==> src/rtl/discrete_pkg.sv <==
// Shared constants, coefficient helper and FSM state type for the discrete-time
// analog-model stages (RC filters, integrators).
//   ONE_16 / ROUND_16 / MICRO_16 : Q16 fixed-point constants
//   rc_alpha_q16()               : single-pole RC coefficient in Q0.16, clamped to 1..65535
//   rc_state_e                   : sequencing states of a serial-multiply filter stage
package discrete_pkg;

    localparam longint unsigned ONE_16   = 64'd65536;
    localparam longint unsigned ROUND_16 = 64'd32768;
    localparam longint unsigned MICRO_16 = 64'd65536000000;

    typedef enum logic [1:0] {
        StIdle,
        StMul,
        StAcc
    } rc_state_e;

    // alpha = dt / (RC + dt) with dt = 1/sample_rate and C in uF scaled by 2^16.
    function automatic logic [15:0] rc_alpha_q16(
        input longint unsigned sample_rate,
        input longint unsigned r,
        input longint unsigned c_16_shifted
    );
        longint unsigned den;
        longint unsigned q;
        den = sample_rate * r * c_16_shifted + MICRO_16;
        q   = (ONE_16 * MICRO_16) / den;
        if (q < 64'd1) begin
            q = 64'd1;
        end else if (q > 64'd65535) begin
            q = 64'd65535;
        end
        return q[15:0];
    endfunction

endpackage

==> src/rtl/serial_mult_s17u16.sv <==
// Serial shift-add multiplier: signed 17-bit a times unsigned 16-bit b, one
// multiplier bit per clock, LSB first, 16 cycles.
//   clk, reset_n : clock, asynchronous active-low reset (discards any partial product)
//   start        : load operands and clear the accumulator
//   a, b         : multiplicand (signed), multiplier (unsigned)
//   done         : high during the cycle whose closing edge performs the final step;
//                  p holds the complete product after that edge
//   p            : signed 33-bit product accumulator
module serial_mult_s17u16 (
    input  logic               clk,
    input  logic               reset_n,
    input  logic               start,
    input  logic signed [16:0] a,
    input  logic        [15:0] b,
    output logic               done,
    output logic signed [32:0] p
);

    logic signed [32:0] acc_q;
    logic signed [32:0] a_q;
    logic        [15:0] b_q;
    logic        [3:0]  cnt_q;
    logic               run_q;

    always_ff @(posedge clk or negedge reset_n) begin
        if (!reset_n) begin
            acc_q <= '0;
            a_q   <= '0;
            b_q   <= '0;
            cnt_q <= '0;
            run_q <= 1'b0;
        end else if (start) begin
            acc_q <= '0;
            a_q   <= {{16{a[16]}}, a};
            b_q   <= b;
            cnt_q <= '0;
            run_q <= 1'b1;
        end else if (run_q) begin
            if (b_q[0]) begin
                acc_q <= acc_q + a_q;
            end
            a_q   <= a_q <<< 1;
            b_q   <= b_q >> 1;
            cnt_q <= cnt_q + 4'd1;
            if (cnt_q == 4'd15) begin
                run_q <= 1'b0;
            end
        end
    end

    always_comb begin
        done = run_q && (cnt_q == 4'd15);
        p    = acc_q;
    end

endmodule

==> src/rtl/rc_lowpass_filter.sv <==
// Single-pole RC low-pass stage: y[n] = y[n-1] + alpha * (x[n] - y[n-1]).
// One sample takes 18 clocks (register, 16 serial multiply steps, accumulate).
//   clk, reset_n  : clock, asynchronous active-low reset
//   audio_clk_en  : one-cycle sample strobe; dropped (overrun) while busy
//   in            : unsigned input sample
//   out           : unsigned filtered sample, held between updates
//   out_valid     : one-cycle pulse after out updates
//   busy          : a sample is being processed
//   overrun       : one-cycle pulse when a strobe was dropped
module rc_lowpass_filter
    import discrete_pkg::*;
#(
    parameter int unsigned CLOCK_RATE     = 50000000,
    parameter int unsigned SAMPLE_RATE    = 48000,
    parameter int unsigned R              = 4300,
    parameter int unsigned C_16_SHIFTED   = 655360,
    parameter int unsigned ALPHA_OVERRIDE = 0,
    parameter int unsigned WIDTH          = 16
) (
    input  logic             clk,
    input  logic             reset_n,
    input  logic             audio_clk_en,
    input  logic [WIDTH-1:0] in,
    output logic [WIDTH-1:0] out,
    output logic             out_valid,
    output logic             busy,
    output logic             overrun
);

    localparam logic [15:0] ALPHA = (ALPHA_OVERRIDE != 0) ? ALPHA_OVERRIDE[15:0] :
        rc_alpha_q16(64'(SAMPLE_RATE), 64'(R), 64'(C_16_SHIFTED));
    localparam logic signed [33:0] ROUND = 34'(ROUND_16);

    rc_state_e state_q, state_d;

    logic               start;
    logic               acc_en;
    logic               mul_done;
    logic signed [16:0] diff;
    logic signed [32:0] prod;
    logic signed [33:0] rounded;
    logic signed [34:0] y_wide;
    logic        [15:0] y_sat;
    logic        [15:0] y_q;
    logic               out_valid_q;
    logic               overrun_q;

    // State register
    always_ff @(posedge clk or negedge reset_n) begin
        if (!reset_n) begin
            state_q <= StIdle;
        end else begin
            state_q <= state_d;
        end
    end

    // Next-state logic
    always_comb begin
        state_d = state_q;
        unique case (state_q)
            StIdle:  if (audio_clk_en) state_d = StMul;
            StMul:   if (mul_done) state_d = StAcc;
            StAcc:   state_d = StIdle;
            default: state_d = StIdle;
        endcase
    end

    // FSM outputs
    always_comb begin
        start  = (state_q == StIdle) && audio_clk_en;
        busy   = (state_q != StIdle);
        acc_en = (state_q == StAcc);
    end

    // d is captured inside the multiplier's operand register at the accepting edge.
    always_comb begin
        diff = $signed({1'b0, in}) - $signed({1'b0, y_q});
    end

    serial_mult_s17u16 u_mult (
        .clk     (clk),
        .reset_n (reset_n),
        .start   (start),
        .a       (diff),
        .b       (ALPHA),
        .done    (mul_done),
        .p       (prod)
    );

    // Round half up, arithmetic shift, then saturate to the unsigned sample range.
    always_comb begin
        rounded = {prod[32], prod} + ROUND;
        y_wide  = $signed({19'b0, y_q}) + ($signed({rounded[33], rounded}) >>> 16);
        if (y_wide[34]) begin
            y_sat = 16'h0000;
        end else if (|y_wide[33:16]) begin
            y_sat = 16'hFFFF;
        end else begin
            y_sat = y_wide[15:0];
        end
    end

    always_ff @(posedge clk or negedge reset_n) begin
        if (!reset_n) begin
            y_q         <= '0;
            out_valid_q <= 1'b0;
            overrun_q   <= 1'b0;
        end else begin
            out_valid_q <= acc_en;
            overrun_q   <= audio_clk_en && busy;
            if (acc_en) begin
                y_q <= y_sat;
            end
        end
    end

    always_comb begin
        out       = y_q;
        out_valid = out_valid_q;
        overrun   = overrun_q;
    end

endmodule
==> config.mk <==
export PLATFORM = ihp-sg13g2
export DESIGN_NAME = rc_lowpass_filter
export DESIGN_NICKNAME = d
export VERILOG_FILES = /design/src/rtl/discrete_pkg.sv /design/src/rtl/serial_mult_s17u16.sv /design/src/rtl/rc_lowpass_filter.sv
export SDC_FILE = /design/constraint.sdc
export NUM_CORES = 1
export LEC_CHECK = 0
export BUFFER_PORTS_ARGS = -buffer_cell sg13g2_buf_2
export CAP_MARGIN = 20
export CORE_MARGIN = 20
export CORE_UTILIZATION = 24
export CTS_CLUSTER_DIAMETER = 40
export DETAILED_ROUTE_END_ITERATION = 8
export PLACE_DENSITY = 0.44
export SETUP_SLACK_MARGIN = 0.2
export SLEW_MARGIN = 15
export SYNTH_ARGS = -nofsm -noshare
export SYNTH_HDL_FRONTEND = slang
export SYNTH_HIERARCHICAL = 1
export SYNTH_SLANG_ARGS = --single-unit
==> constraint.sdc <==
create_clock -name clk -period 2.7 [get_ports clk]
set_clock_uncertainty 0.2 [all_clocks]
set_input_delay 0.135 -clock clk [delete_from_list [all_inputs] [get_ports clk]]
set_output_delay 0.135 -clock clk [all_outputs]
set_load 0.1 [all_outputs]
==> results of run 1 <==
[final cells by class]
cell class / count / area share, %
inverter: 48 / 1.50
clock inverter: 5 / 0.154
tie: 16 / 0.656
clock buffer: 26 / 4.60
timing repair buffer: 233 / 12.0
sequential: 107 / 29.8
multi-input combinational: 896 / 51.4
[state kept, by name, summed over array words and instances (netlist names), 2 cells and up]
name          flops
u_mult/a_q       33
u_mult/p         33
out              16
u_mult/b_q       16
u_mult/cnt_q      4
state_q           2
[power by group through the flow]
stage	registers [mW]	logic (mW)	clock network (mW)
global placement	3.58	4.00	0
global route	3.67	4.90	1.56
floorplan	3.58	3.21	0
detailed placement	3.59	4.01	0
CTS	3.58	4.15	1.50
finish	3.58	4.37	1.46
[critical path, delay by kind of cell (launching register included)]
family | cells | cell delay, ps
xor gates and xnor gates | 1 | 130
buffers and inverters | 16 | 1130
and+or+nand+nor | 5 | 490
AOI/OAI and AO/OA | 4 | 450
DFF | 1 | 200
[layout by cell type (no fill, tap or decap), types with 8 or more instances in the layout]
cell and n:
a22oi_1 9, dfrbpq_2 18, xnor2_1 94, a21o_1 21, buf_2 66, nor3_1 12, dlygate4sd3_1 9, inv_1 51
nand2_1 100, nor2_2 9, a21oi_1 110, o21ai_1 119, nor2b_1 17, buf_16 16, nand4_1 14, nor2_1 121
a221oi_1 12, xor2_1 24, nor3_2 8, or4_1 8, buf_1 151, dfrbpq_1 89, buf_8 13, tielo 11
or2_1 10, or3_1 22, nand3_1 40, a21oi_2 16, and2_1 47, nand2b_1 39
[cells in the mapped netlist, drive strengths merged]
cell      n
or3      23
or2      11
o21ai   119
xnor2    94
and2     47
and4      3
a22oi     9
a21o     21
nor4      8
tiehi     1
mux2      7
nor2b    19
inv      48
a221oi   12
nand3b    7
nand2b   39
nand2   106
xor2     24
and3      8
buf      98
dfrbpq  107
nand3    40
nand4    14
nor2    130
a21oi   126
nor3     20
or4       9
tielo     1
[through the flow]
stage | hold slack (ps) | instance area [sq um] | setup WS, ps | TNS, ps
global placement | 73.9 | 15900 | 58.4 | 0
floorplan | 21.5 | 15600 | 57.2 | 0
global route | 38.4 | 17700 | -154 | -1230
CTS | 2.60 | 17300 | 148 | 0
detailed placement | 77.7 | 15900 | 28.3 | 0
finish | 34.8 | 17700 | -13.7 | -13.7
[kinds of logic after synthesis]
| logic type | Yosys count | synth area share [%] |
|---|---|---|
| simple gates | 484 | 27.5 |
| mux | 7 | 0.820 |
| xor+xnor | 118 | 11.1 |
| compound gates | 287 | 18.0 |
| other cells | 2 | 0.0937 |
| buf+inv | 146 | 8.69 |
| flops | 107 | 33.8 |
[what timing repair did]
item | in CTS | in global routing
hold endpoints to repair | 15 | 0
gates resized for setup | 28 | 56
hold buffers | 9 | 0
pin swaps | 31 | 43
setup buffers | 28 | 20
setup endpoints to repair | 39 | 53
[path summary, 6_finish.rpt]
check | cells after the start | end | start | slack, ps
min in group asynchronous | 2 | overrun | reset_n | 260
worst max register to register | 26 | u_mult/a_q[8] | out[1] | -10
worst min-delay path | 6 | u_mult/a_q[8] | in[7] | 30
worst max-delay path | 26 | u_mult/a_q[8] | out[1] | -10
worst min register to register | 1 | state_q[0] | state_q[1] | 90
max in group asynchronous | 5 | out[9] | reset_n | 1310
[routing by layer]
metal | track usage, % | wire [um]
Metal5 | 0 | 0
Metal4 | 0 | 508
Metal3 | 8.39 | 14600
Metal2 | 12.4 | 17700
==> insert_results.sql, run 1 <==
INSERT INTO impl_metrics (metric_group, metric, value, unit) VALUES
('sta', 'unrepaired_setup_endpoints_after_global_routing', 'yes', ''),
('sta', 'report.final.slew_viol_count', '0', ''),
('global_route', 'vias_in_the_first_global_route', '8133', ''),
('floorplan', 'die_h', '294', 'um'),
('worst_setup_path', 'crit_path_frequent_cell', 'buf_2', ''),
('worst_setup_path', 'cp_capture_type', 'flop', ''),
('flow_run', 'maxCapViolCount', '0', ''),
('power', 'switching_share', '37.5', '%'),
('global_route', 'first_pass_grt_wire_length', '52400', 'um'),
('final_layout', 'area_used_by_multi_input_combinational_logic', '9100', 'sq um'),
('worst_setup_path', 'path_max_fanout', '5', ''),
('sta', 'max_fanout_violation_count', '1', ''),
('clocking', 'clock-root-buffer', 'buf_8', ''),
('worst_setup_path', 'worst-endpoint-arrival', '2690', 'ps'),
('final_layout', 'diodes', '0', ''),
('power', 'seq_power_share', '38.0', '%'),
('synth', 'synth.top_cells.by_area', 'dfrbpq_1 (34%), xnor2_1 (8.8%), a21oi_1 (7.1%)', ''),
('worst_setup_path', 'crit_slowest_cell', 'dfrbpq_2', ''),
('routing', 'detail_route.wl_per_cell', '24.6', 'um'),
('synth', 'syn-instance-count', '1151', ''),
('power', 'p_per_area', '531', 'nW/um^2'),
('final_layout', 'layout-area-overhead-vs-synth', '14.4', '%'),
('routing', 'routed-via-count', '7924', ''),
('worst_setup_path', 'setup.worst_path.start_class', 'flop', ''),
('clocking', 'clk_pin_slew_worst_paths', '30', 'ps'),
('sta', 'timing_worst_slew_pin_value', '382', 'ps'),
('power', 'clkPwrFrac', '15.5', '%'),
('final_layout', 'layout-drive-gt1-share', '12.9', '%'),
('sta', 'setup_viol', '1', ''),
('clocking', 'cts_num_sinks', '107', ''),
('min_path', 'min_path_type', 'input port to flop', ''),
('synth', 'yosys_register_bits', '107', ''),
('routing', 'remaining_drc_errors', '0', ''),
('worst_setup_path', 'setup.worst_path.class', 'flop to flop', ''),
('worst_setup_path', 'worst_path_largest_cell_delay', '200', 'ps'),
('clocking', 'cts_buffers', '17', ''),
('final_layout', 'final_cell_count_no_fill', '1331', ''),
('sta', 'fin_crit_sh', '101', '%'),
('power', 'leakagePower', '2910', 'nW'),
('place', 'port_buffers', '37', ''),
('sta', 'maxClockFrequency', '369', 'MHz'),
('sta', 'max_slew_margin', '84.8', '%'),
('synth', 'synth_top_area_share', '33.8', '%'),
('routing', 'ant_nets', '0', ''),
('clocking', 'insertion_delay', '300', 'ps'),
('floorplan', 'floorplan.initialDensity', '24.5', '%'),
('floorplan', 'rows', '66', ''),
('sta', 'worst_slack', '-13.7', 'ps'),
('synth', 'synth_largest_area_cell', 'dfrbpq_1', ''),
('final_layout', 'postLayoutCoreUtil', '28.0', '%'),
('synth', 'synth_cell_types', '42', ''),
('clocking', 'tritoncts', 'done', ''),
('power', 'pwr-share-comb', '46.5', '%'),
('routing', 'wl', '32800', 'um'),
('routing', 'via_per_inst', '5.95', ''),
('floorplan', 'tap_cells', '0', ''),
('sta', 'final_period_minus_worst_setup_slack', '2710', 'ps'),
('outcome', 'outcome', 'complete, but fails checks', ''),
('power', 'post_layout_power', '9.41', 'mW'),
('global_route', 'global_route.usage.total', '5.09', '%'),
('global_route', 'grt-ovfl-total', '0', ''),
('synth', 'sequential_share_of_the_synthesized_area', '33.8', '%'),
('synth', 'synth-warning-count', '4', ''),
('global_route', 'number_of_antenna_violations_at_the_first_check_in_global_routing', '0', ''),
('place', 'gpl.final_weighted_congestion', '0.461', ''),
('routing', 'dr.first_iter.drc_count', '312', ''),
('clocking', 'ctsLongestPathBuffers', '2', ''),
('power', 'p_switching', '3.53', 'mW'),
('outcome', 'failed_checks', 'fanout limit, setup timing', ''),
('place', 'post_dp_hpwl', '25100', 'um'),
('power', 'vdd_drop_max', '5000', 'uV');
Note: power is estimated with default switching activity, not from simulation.
==> inputs of run 2 (changes only) <==
--- a/config.mk
+++ b/config.mk
@@ -8,10 +8,11 @@
 export BUFFER_PORTS_ARGS = -buffer_cell sg13g2_buf_2
 export CAP_MARGIN = 20
 export CORE_MARGIN = 20
-export CORE_UTILIZATION = 24
+export CORE_UTILIZATION = 58
 export CTS_CLUSTER_DIAMETER = 40
 export DETAILED_ROUTE_END_ITERATION = 8
-export PLACE_DENSITY = 0.44
+export PLACE_DENSITY = 0.85
+export RECOVER_POWER = 25
 export SETUP_SLACK_MARGIN = 0.2
 export SLEW_MARGIN = 15
 export SYNTH_ARGS = -nofsm -noshare
==> run 2 against run 1 <==
  * The run still ends with fanout limit, setup timing unresolved
  * Critical path type unchanged
  * Non-clock buffer count rose by 39
  * Hold slack worse by 19 ps
  * Utilization up 41 points
  * Clock power decreased by 3%
  * Critical path depth increased by 7
  * Final area increased by 1.3%
  * Count of clock-buffer cells in the layout grew 1
  * Largest cell class unchanged
  * Routed wire length is 8.4% higher
  * Flip-flop and latch count is the same
  * First-iteration DRC count increased to 2.8 times the previous value
  * Combinational power grew 4.6%
  * Die area shrank 52%
==> insert_results.sql, run 2 (same netlist as run 1, synthesis figures left out) <==
INSERT INTO impl_metrics (metric_group, metric, value, unit) VALUES
('global_route', 'grt_use_metal3', '14.4', '%'),
('final_layout', 'diodes', '0', ''),
('sta', 'fin_crit_sh', '123', '%'),
('routing', 'routed-via-count', '9115', ''),
('place', 'placed_standard_cell_area', '15700', 'sq um'),
('global_route', 'first_pass_grt_wire_length', '50600', 'um'),
('sta', 'setup_viol', '27', ''),
('min_path', 'min_path_type', 'input port to flop', ''),
('global_route', 'metal4_usage', '0.690', '%'),
('global_route', 'grt_start_max_net_pins', '17', ''),
('clocking', 'ctsLongestPathBuffers', '2', ''),
('routing', 'dr.first_iter.drc_count', '889', ''),
('sta', 'worst_slack', '-616', 'ps'),
('sta', 'finalSetupTns', '-7700', 'ps'),
('final_layout', 'final_common_cell', 'buf_1', ''),
('final_layout', 'postLayoutCoreUtil', '69.3', '%'),
('global_route', 'vias_in_the_first_global_route', '8047', ''),
('floorplan', 'tap_cells', '0', ''),
('power', 'cell_internal_pwr', '5.86', 'mW'),
('sta', 'timing_hold_violations_final', '0', ''),
('worst_setup_path', 'worst-endpoint-arrival', '3280', 'ps'),
('floorplan', 'boundaryPins', '38', ''),
('floorplan', 'fp.dieArea', '41400', 'sq um'),
('place', 'port_buffers', '37', ''),
('sta', 'maxClockFrequency', '302', 'MHz'),
('place', 'gpl.final_weighted_congestion', '0.508', ''),
('sta', 'unrepaired_setup_endpoints_after_global_routing', 'yes', ''),
('place', 'post_dp_hpwl', '21800', 'um'),
('final_layout', 'most-common-layout-cells', 'buf_1 (192), nor2_1 (122), o21ai_1 (119), nand2_1 (102)', ''),
('routing', 'wl', '35600', 'um'),
('power', 'pwr-share-comb', '47.6', '%'),
('sta', 'timing_worst_slew_pin_value', '437', 'ps'),
('worst_setup_path', 'regToRegEndpoint', 'u_mult/a_q[3]', ''),
('power', 'p_per_area', '535', 'nW/um^2'),
('worst_setup_path', 'crit_slowest_cell', 'a221oi_1', ''),
('outcome', 'failed_checks', 'fanout limit, setup timing', ''),
('worst_setup_path', 'cp_capture_type', 'flop', ''),
('clocking', 'clock-root-buffer', 'buf_8', ''),
('worst_setup_path', 'worstRegToRegCells', '33', ''),
('final_layout', 'num-nets-final', '1377', ''),
('power', 'vdd_drop_max', '10900', 'uV'),
('final_layout', 'layout.filler_cells', '1175', ''),
('floorplan', 'core_area', '25900', 'sq um'),
('worst_setup_path', 'reg2reg_from', 'out[1]', ''),
('clocking', 'tritoncts', 'done', ''),
('final_layout', 'layout-area-overhead-vs-synth', '15.9', '%'),
('sta', 'max_slew_margin', '82.6', '%'),
('floorplan', 'floorplan.initialDensity', '59.8', '%'),
('floorplan', 'die_h', '203', 'um'),
('clocking', 'htreeDepth', '4', ''),
('outcome', 'outcome', 'complete, but fails checks', ''),
('global_route', 'top_usage_layer', 'Metal2', ''),
('floorplan', 'die_w', '203', 'um'),
('power', 'clkPwrFrac', '14.8', '%'),
('worst_setup_path', 'worst_ep_required_time', '2660', 'ps'),
('global_route', 'number_of_antenna_violations_at_the_first_check_in_global_routing', '0', ''),
('worst_setup_path', 'setup.worst_path.start_class', 'flop', ''),
('sta', 'max_fanout_violation_count', '1', ''),
('sta', 'final_period_minus_worst_setup_slack', '3320', 'ps'),
('power', 'p_switching', '3.74', 'mW'),
('routing', 'detail_route.wl_per_cell', '25.9', 'um'),
('clocking', 'clk_pin_slew_worst_paths', '30', 'ps'),
('routing', 'ant_nets', '0', ''),
('global_route', 'global_route.usage.total', '10.2', '%'),
('routing', 'detail_route.first_pass.iterations', '4', ''),
('min_path', 'worstHoldEndpoint', 'u_mult/a_q[14]', ''),
('final_layout', 'final_cell_count_no_fill', '1371', ''),
('worst_setup_path', 'rrSetupSlack', '-620', 'ps'),
('power', 'seq_power_share', '37.6', '%'),
('worst_setup_path', 'path_max_fanout', '5', ''),
('worst_setup_path', 'worst_path_largest_cell_delay', '310', 'ps'),
('flow_run', 'maxCapViolCount', '0', ''),
('routing', 'remaining_drc_errors', '0', ''),
('worst_setup_path', 'setup.worst_path.class', 'flop to flop', ''),
('power', 'leakagePower', '629', 'nW'),
('floorplan', 'rows', '42', ''),
('min_path', 'whs_path_depth', '5', ''),
('routing', 'via_per_inst', '6.65', ''),
('global_route', 'use_metal2', '27.2', '%'),
('final_layout', 'layout-drive-gt1-share', '12.7', '%'),
('place', 'placed_cells', '1214', ''),
('sta', 'fin_hold_ws', '15.4', 'ps'),
('final_layout', 'design_area', '17900', 'sq um'),
('global_route', 'grt-ovfl-total', '0', ''),
('clocking', 'cts_num_sinks', '107', ''),
('worst_setup_path', 'crit_path_start', 'out[1]', ''),
('clocking', 'insertion_delay', '320', 'ps'),
('power', 'switching_share', '38.9', '%'),
('worst_setup_path', 'crit_path_frequent_cell', 'buf_1', ''),
('clocking', 'cts_buffers', '17', ''),
('min_path', 'worst_hold_startpoint', 'in[14]', ''),
('sta', 'report.final.slew_viol_count', '0', '');
-- run 2: cell count changes in the layout (fill, tap and decap cells not counted), moves of 2 or more --
cell,change
nand2_1,+2
buf_8,-7
buf_4,-2
a21oi_1,-14
nand2_2,-2
dfrbpq_1,+7
dfrbpq_2,-7
buf_1,+41
a21oi_2,+14
buf_2,+7
-- run 2: how the worst max path moves through the flow --
stage,end,depth (start not counted),slack [ps]
floorplan,out[4],18,60
global placement,u_mult/a_q[21],15,20
detailed placement,u_mult/a_q[18],15,-20
CTS,u_mult/a_q[3],33,70
global route,u_mult/a_q[3],33,-780
finish,u_mult/a_q[3],33,-620
-- run 2: per-stage QoR --
step	total power [mW]	setup WS (ps)
4_1_cts	9.14	71.5
3_3_place_gp	7.32	16.8
3_5_place_dp	7.46	-16.5
6_report	9.61	-616
2_1_floorplan	6.79	57.2
5_1_grt	10.1	-783
-- run 2: worst max-delay path: cells and delay by family, from the launching register on --
kind            cells  cell delay [ps]
buf+inv            27             1990
compound gates      2              370
simple gates        3              310
flops               1              200
xor+xnor            1              130
-- run 2: cell type report --
type / instances / area (sq um) / share of cell area, %
clock inverter: 5 / 27.2 / 0.152
inverter: 48 / 265 / 1.48
timing repair buffer: 272 / 2290 / 12.8
tie: 16 / 116 / 0.647
multi-input combinational: 896 / 9160 / 51.0
sequential: 107 / 5260 / 29.3
clock buffer: 27 / 822 / 4.58
-- run 2: repair_timing --
action	CTS	global route
gates resized for setup	22	74
endpoints found under the hold margin	14	0
pin swaps	26	39
setup buffers	70	44
endpoints found under the setup margin	40	50
hold buffers	11	0
-- run 2: power by group through the flow --
stage               clock network [mW]  registers (mW)  logic (mW)
floorplan                            0            3.58        3.21
global placement                     0            3.57        3.75
detailed placement                   0            3.59        3.87
CTS                               1.43            3.58        4.12
global route                      1.50            3.67        4.94
finish                            1.42            3.61        4.57
-- run 2: layer usage --
layer | vias to the layer above | wire, um
Metal5 | - | 33
Metal4 | 10 | 4480
Metal3 | 625 | 13400
Metal2 | 4125 | 17600
Metal1 | 4355 | -
==> inputs of run 3 (changes only) <==
--- a/config.mk
+++ b/config.mk
@@ -19,3 +19,4 @@
 export SYNTH_HDL_FRONTEND = slang
 export SYNTH_HIERARCHICAL = 1
 export SYNTH_SLANG_ARGS = --single-unit
+export TNS_END_PERCENT = 50
==> run 3 against run 2 <==
  * The run ends with fanout limit unresolved
  * Critical path depth decreased by 18
  * Power decreased by 2.5%
  * Sequential share of layout area increased by 0.93 points
  * Die area unchanged
  * Via count decreased by 8.5%
  * Non-clock buffer count decreased by 59
  * Register-to-register slack improved by 720 ps
  * Count of clock-buffer cells in the layout decreased by 1
  * Routed wire length decreased by 14%
  * Utilization decreased by 1.9 points
==> insert_results.sql, run 3 (same netlist as run 1, synthesis figures left out) <==
INSERT INTO impl_metrics (metric_group, metric, value, unit) VALUES
('outcome', 'outcome', 'complete, but fails checks', ''),
('outcome', 'failed_checks', 'fanout limit', ''),
('clocking', 'insertion_delay', '300', 'ps'),
('final_layout', 'area_used_by_multi_input_combinational_logic', '9110', 'sq um'),
('clocking', 'cts_buffers', '17', ''),
('global_route', 'vias_in_the_first_global_route', '7596', ''),
('routing', 'detail_route.wl_per_cell', '23.3', 'um'),
('floorplan', 'rows', '42', ''),
('clocking', 'tritoncts', 'done', ''),
('floorplan', 'floorplan.initialDensity', '59.8', '%'),
('worst_setup_path', 'crit_slowest_cell', 'or4_1', ''),
('sta', 'final_period_minus_worst_setup_slack', '2600', 'ps'),
('routing', 'remaining_drc_errors', '0', ''),
('place', 'port_buffers', '37', ''),
('global_route', 'number_of_antenna_violations_at_the_first_check_in_global_routing', '0', ''),
('power', 'post_layout_power', '9.37', 'mW'),
('place', 'post_dp_hpwl', '21900', 'um'),
('floorplan', 'core_area', '25900', 'sq um'),
('final_layout', 'diodes', '0', ''),
('clocking', 'clock-root-buffer', 'buf_8', ''),
('floorplan', 'die_w', '203', 'um'),
('power', 'vdd_drop_max', '13000', 'uV'),
('floorplan', 'tap_cells', '0', ''),
('routing', 'via_per_inst', '6.36', ''),
('sta', 'timing_hold_violations_final', '0', ''),
('worst_setup_path', 'worst_ep_required_time', '2680', 'ps'),
('worst_setup_path', 'setup.worst_path.class', 'flop to flop', ''),
('worst_setup_path', 'worst-endpoint-arrival', '2580', 'ps'),
('routing', 'detail_route.first_pass.iterations', '5', ''),
('worst_setup_path', 'path_max_fanout', '8', ''),
('sta', 'timing_worst_slew_pin_value', '425', 'ps'),
('min_path', 'min_path_type', 'input port to flop', ''),
('power', 'p_per_area', '537', 'nW/um^2'),
('sta', 'fin_crit_sh', '96.2', '%'),
('worst_setup_path', 'cp_capture_type', 'flop', ''),
('global_route', 'first_pass_grt_wire_length', '47100', 'um'),
('routing', 'dr.first_iter.drc_count', '525', ''),
('sta', 'unrepaired_setup_endpoints_after_global_routing', 'yes', ''),
('final_layout', 'num-nets-final', '1318', ''),
('final_layout', 'layout-drive-gt1-share', '11.3', '%'),
('sta', 'max_slew_margin', '83.0', '%'),
('power', 'leakagePower', '642', 'nW'),
('routing', 'wl', '30600', 'um'),
('flow_run', 'maxCapViolCount', '0', ''),
('sta', 'setup_viol', '0', ''),
('floorplan', 'fp.dieArea', '41400', 'sq um'),
('final_layout', 'postLayoutCoreUtil', '67.3', '%'),
('sta', 'maxClockFrequency', '385', 'MHz'),
('floorplan', 'die_h', '203', 'um'),
('global_route', 'grt_start_max_net_pins', '17', ''),
('final_layout', 'final_common_cell', 'buf_1', ''),
('clocking', 'ctsLongestPathBuffers', '2', ''),
('floorplan', 'boundaryPins', '38', ''),
('global_route', 'global_route.usage.total', '9.33', '%'),
('final_layout', 'most-common-layout-cells', 'buf_1 (158), nor2_1 (124), o21ai_1 (119), nand2_1 (103), a21oi_1 (101)', ''),
('sta', 'report.final.slew_viol_count', '0', ''),
('routing', 'ant_nets', '0', ''),
('clocking', 'htreeDepth', '4', ''),
('worst_setup_path', 'timing.critical_path.cells', 'buf_8 -> a21oi_1 -> or3_1 -> a21oi_1 -> or4_1 -> a21oi_1 -> or4_1 -> or4_1 -> a21o_1 -> a221oi_1 -> nand3b_1 -> a21oi_2 -> or4_1 -> buf_4 -> nand3_1', ''),
('clocking', 'cts_num_sinks', '107', ''),
('worst_setup_path', 'worst_path_largest_cell_delay', '250', 'ps'),
('sta', 'max_fanout_violation_count', '1', ''),
('place', 'gpl.final_weighted_congestion', '0.488', ''),
('routing', 'routed-via-count', '8341', ''),
('final_layout', 'register_area', '5280', 'sq um'),
('worst_setup_path', 'setup.worst_path.start_class', 'flop', ''),
('final_layout', 'layout.filler_cells', '1265', ''),
('final_layout', 'layout-area-overhead-vs-synth', '12.6', '%'),
('worst_setup_path', 'crit_path_frequent_cell', 'or4_1', ''),
('global_route', 'grt-ovfl-total', '0', ''),
('clocking', 'clk_pin_slew_worst_paths', '30', 'ps');
[run 3: report_power, final]
group          switching, mW  total, mW  internal (mW)
clock                  0.473       1.40          0.930
sequential             0.520       3.60           3.08
combinational           2.56       4.36           1.80
total                   3.55       9.37           5.81
[run 3: what timing repair did]
| action | 4_1_cts | 5_1_grt |
|---|---|---|
| gates resized for setup | 25 | 46 |
| endpoints found under the setup margin | 41 | 47 |
| pin swaps | 16 | 40 |
| hold buffers | 9 | 1 |
| cloned | 0 | 0 |
| endpoints found under the hold margin | 17 | 2 |
| setup buffers | 12 | 46 |
[run 3: stage by stage]
step	TNS, ps	hold WS, ps	setup slack [ps]	cell area (sq um)	std cells
floorplan	0	21.5	57.2	15600	1165
global placement	0	79.2	51.0	15700	1213
detailed placement	-207	83.2	-28.0	15700	1213
CTS	0	1.06	162	16900	1265
global route	0	45.1	4.56	17400	1311
finish	0	42.1	104	17400	1311
[run 3: layer usage]
metal	up-vias	global-route usage [%]	share of wire (%)	wire [um]
Metal1	4229	-	-	-
Metal2	3762	24.6	54	16600
Metal3	340	13.7	39	12000
Metal4	10	0.372	6.0	1830
Metal5	-	0	0.24	74
[run 3: final timing paths]
path	startpoint	to	slack [ps]	cells after the start
worst max-delay path	u_mult/p[15]	out[1]	100	15
worst min register to register	state_q[1]	state_q[0]	90	1
min in group asynchronous	reset_n	u_mult/b_q[9]	240	2
worst max register to register	u_mult/p[15]	out[1]	100	15
max in group asynchronous	reset_n	u_mult/p[6]	1260	5
worst min-delay path	in[6]	u_mult/a_q[6]	40	6
[run 3: critical path, delay by kind of cell (launching register included)]
kind	cells	cell delay [ps]
AO/OA/AOI/OAI	6	590
buffers and inverters	2	220
flip-flops	1	220
AND/OR/NAND/NOR	7	1250
[run 3: area by class of cell]
type	count	area share, %
inverters	48	1.52
clock buffers	26	4.67
tie cells	16	0.666
clock inverters	5	0.156
repair buffers	213	10.5
multi-input cells	896	52.2
flip-flops and latches	107	30.2
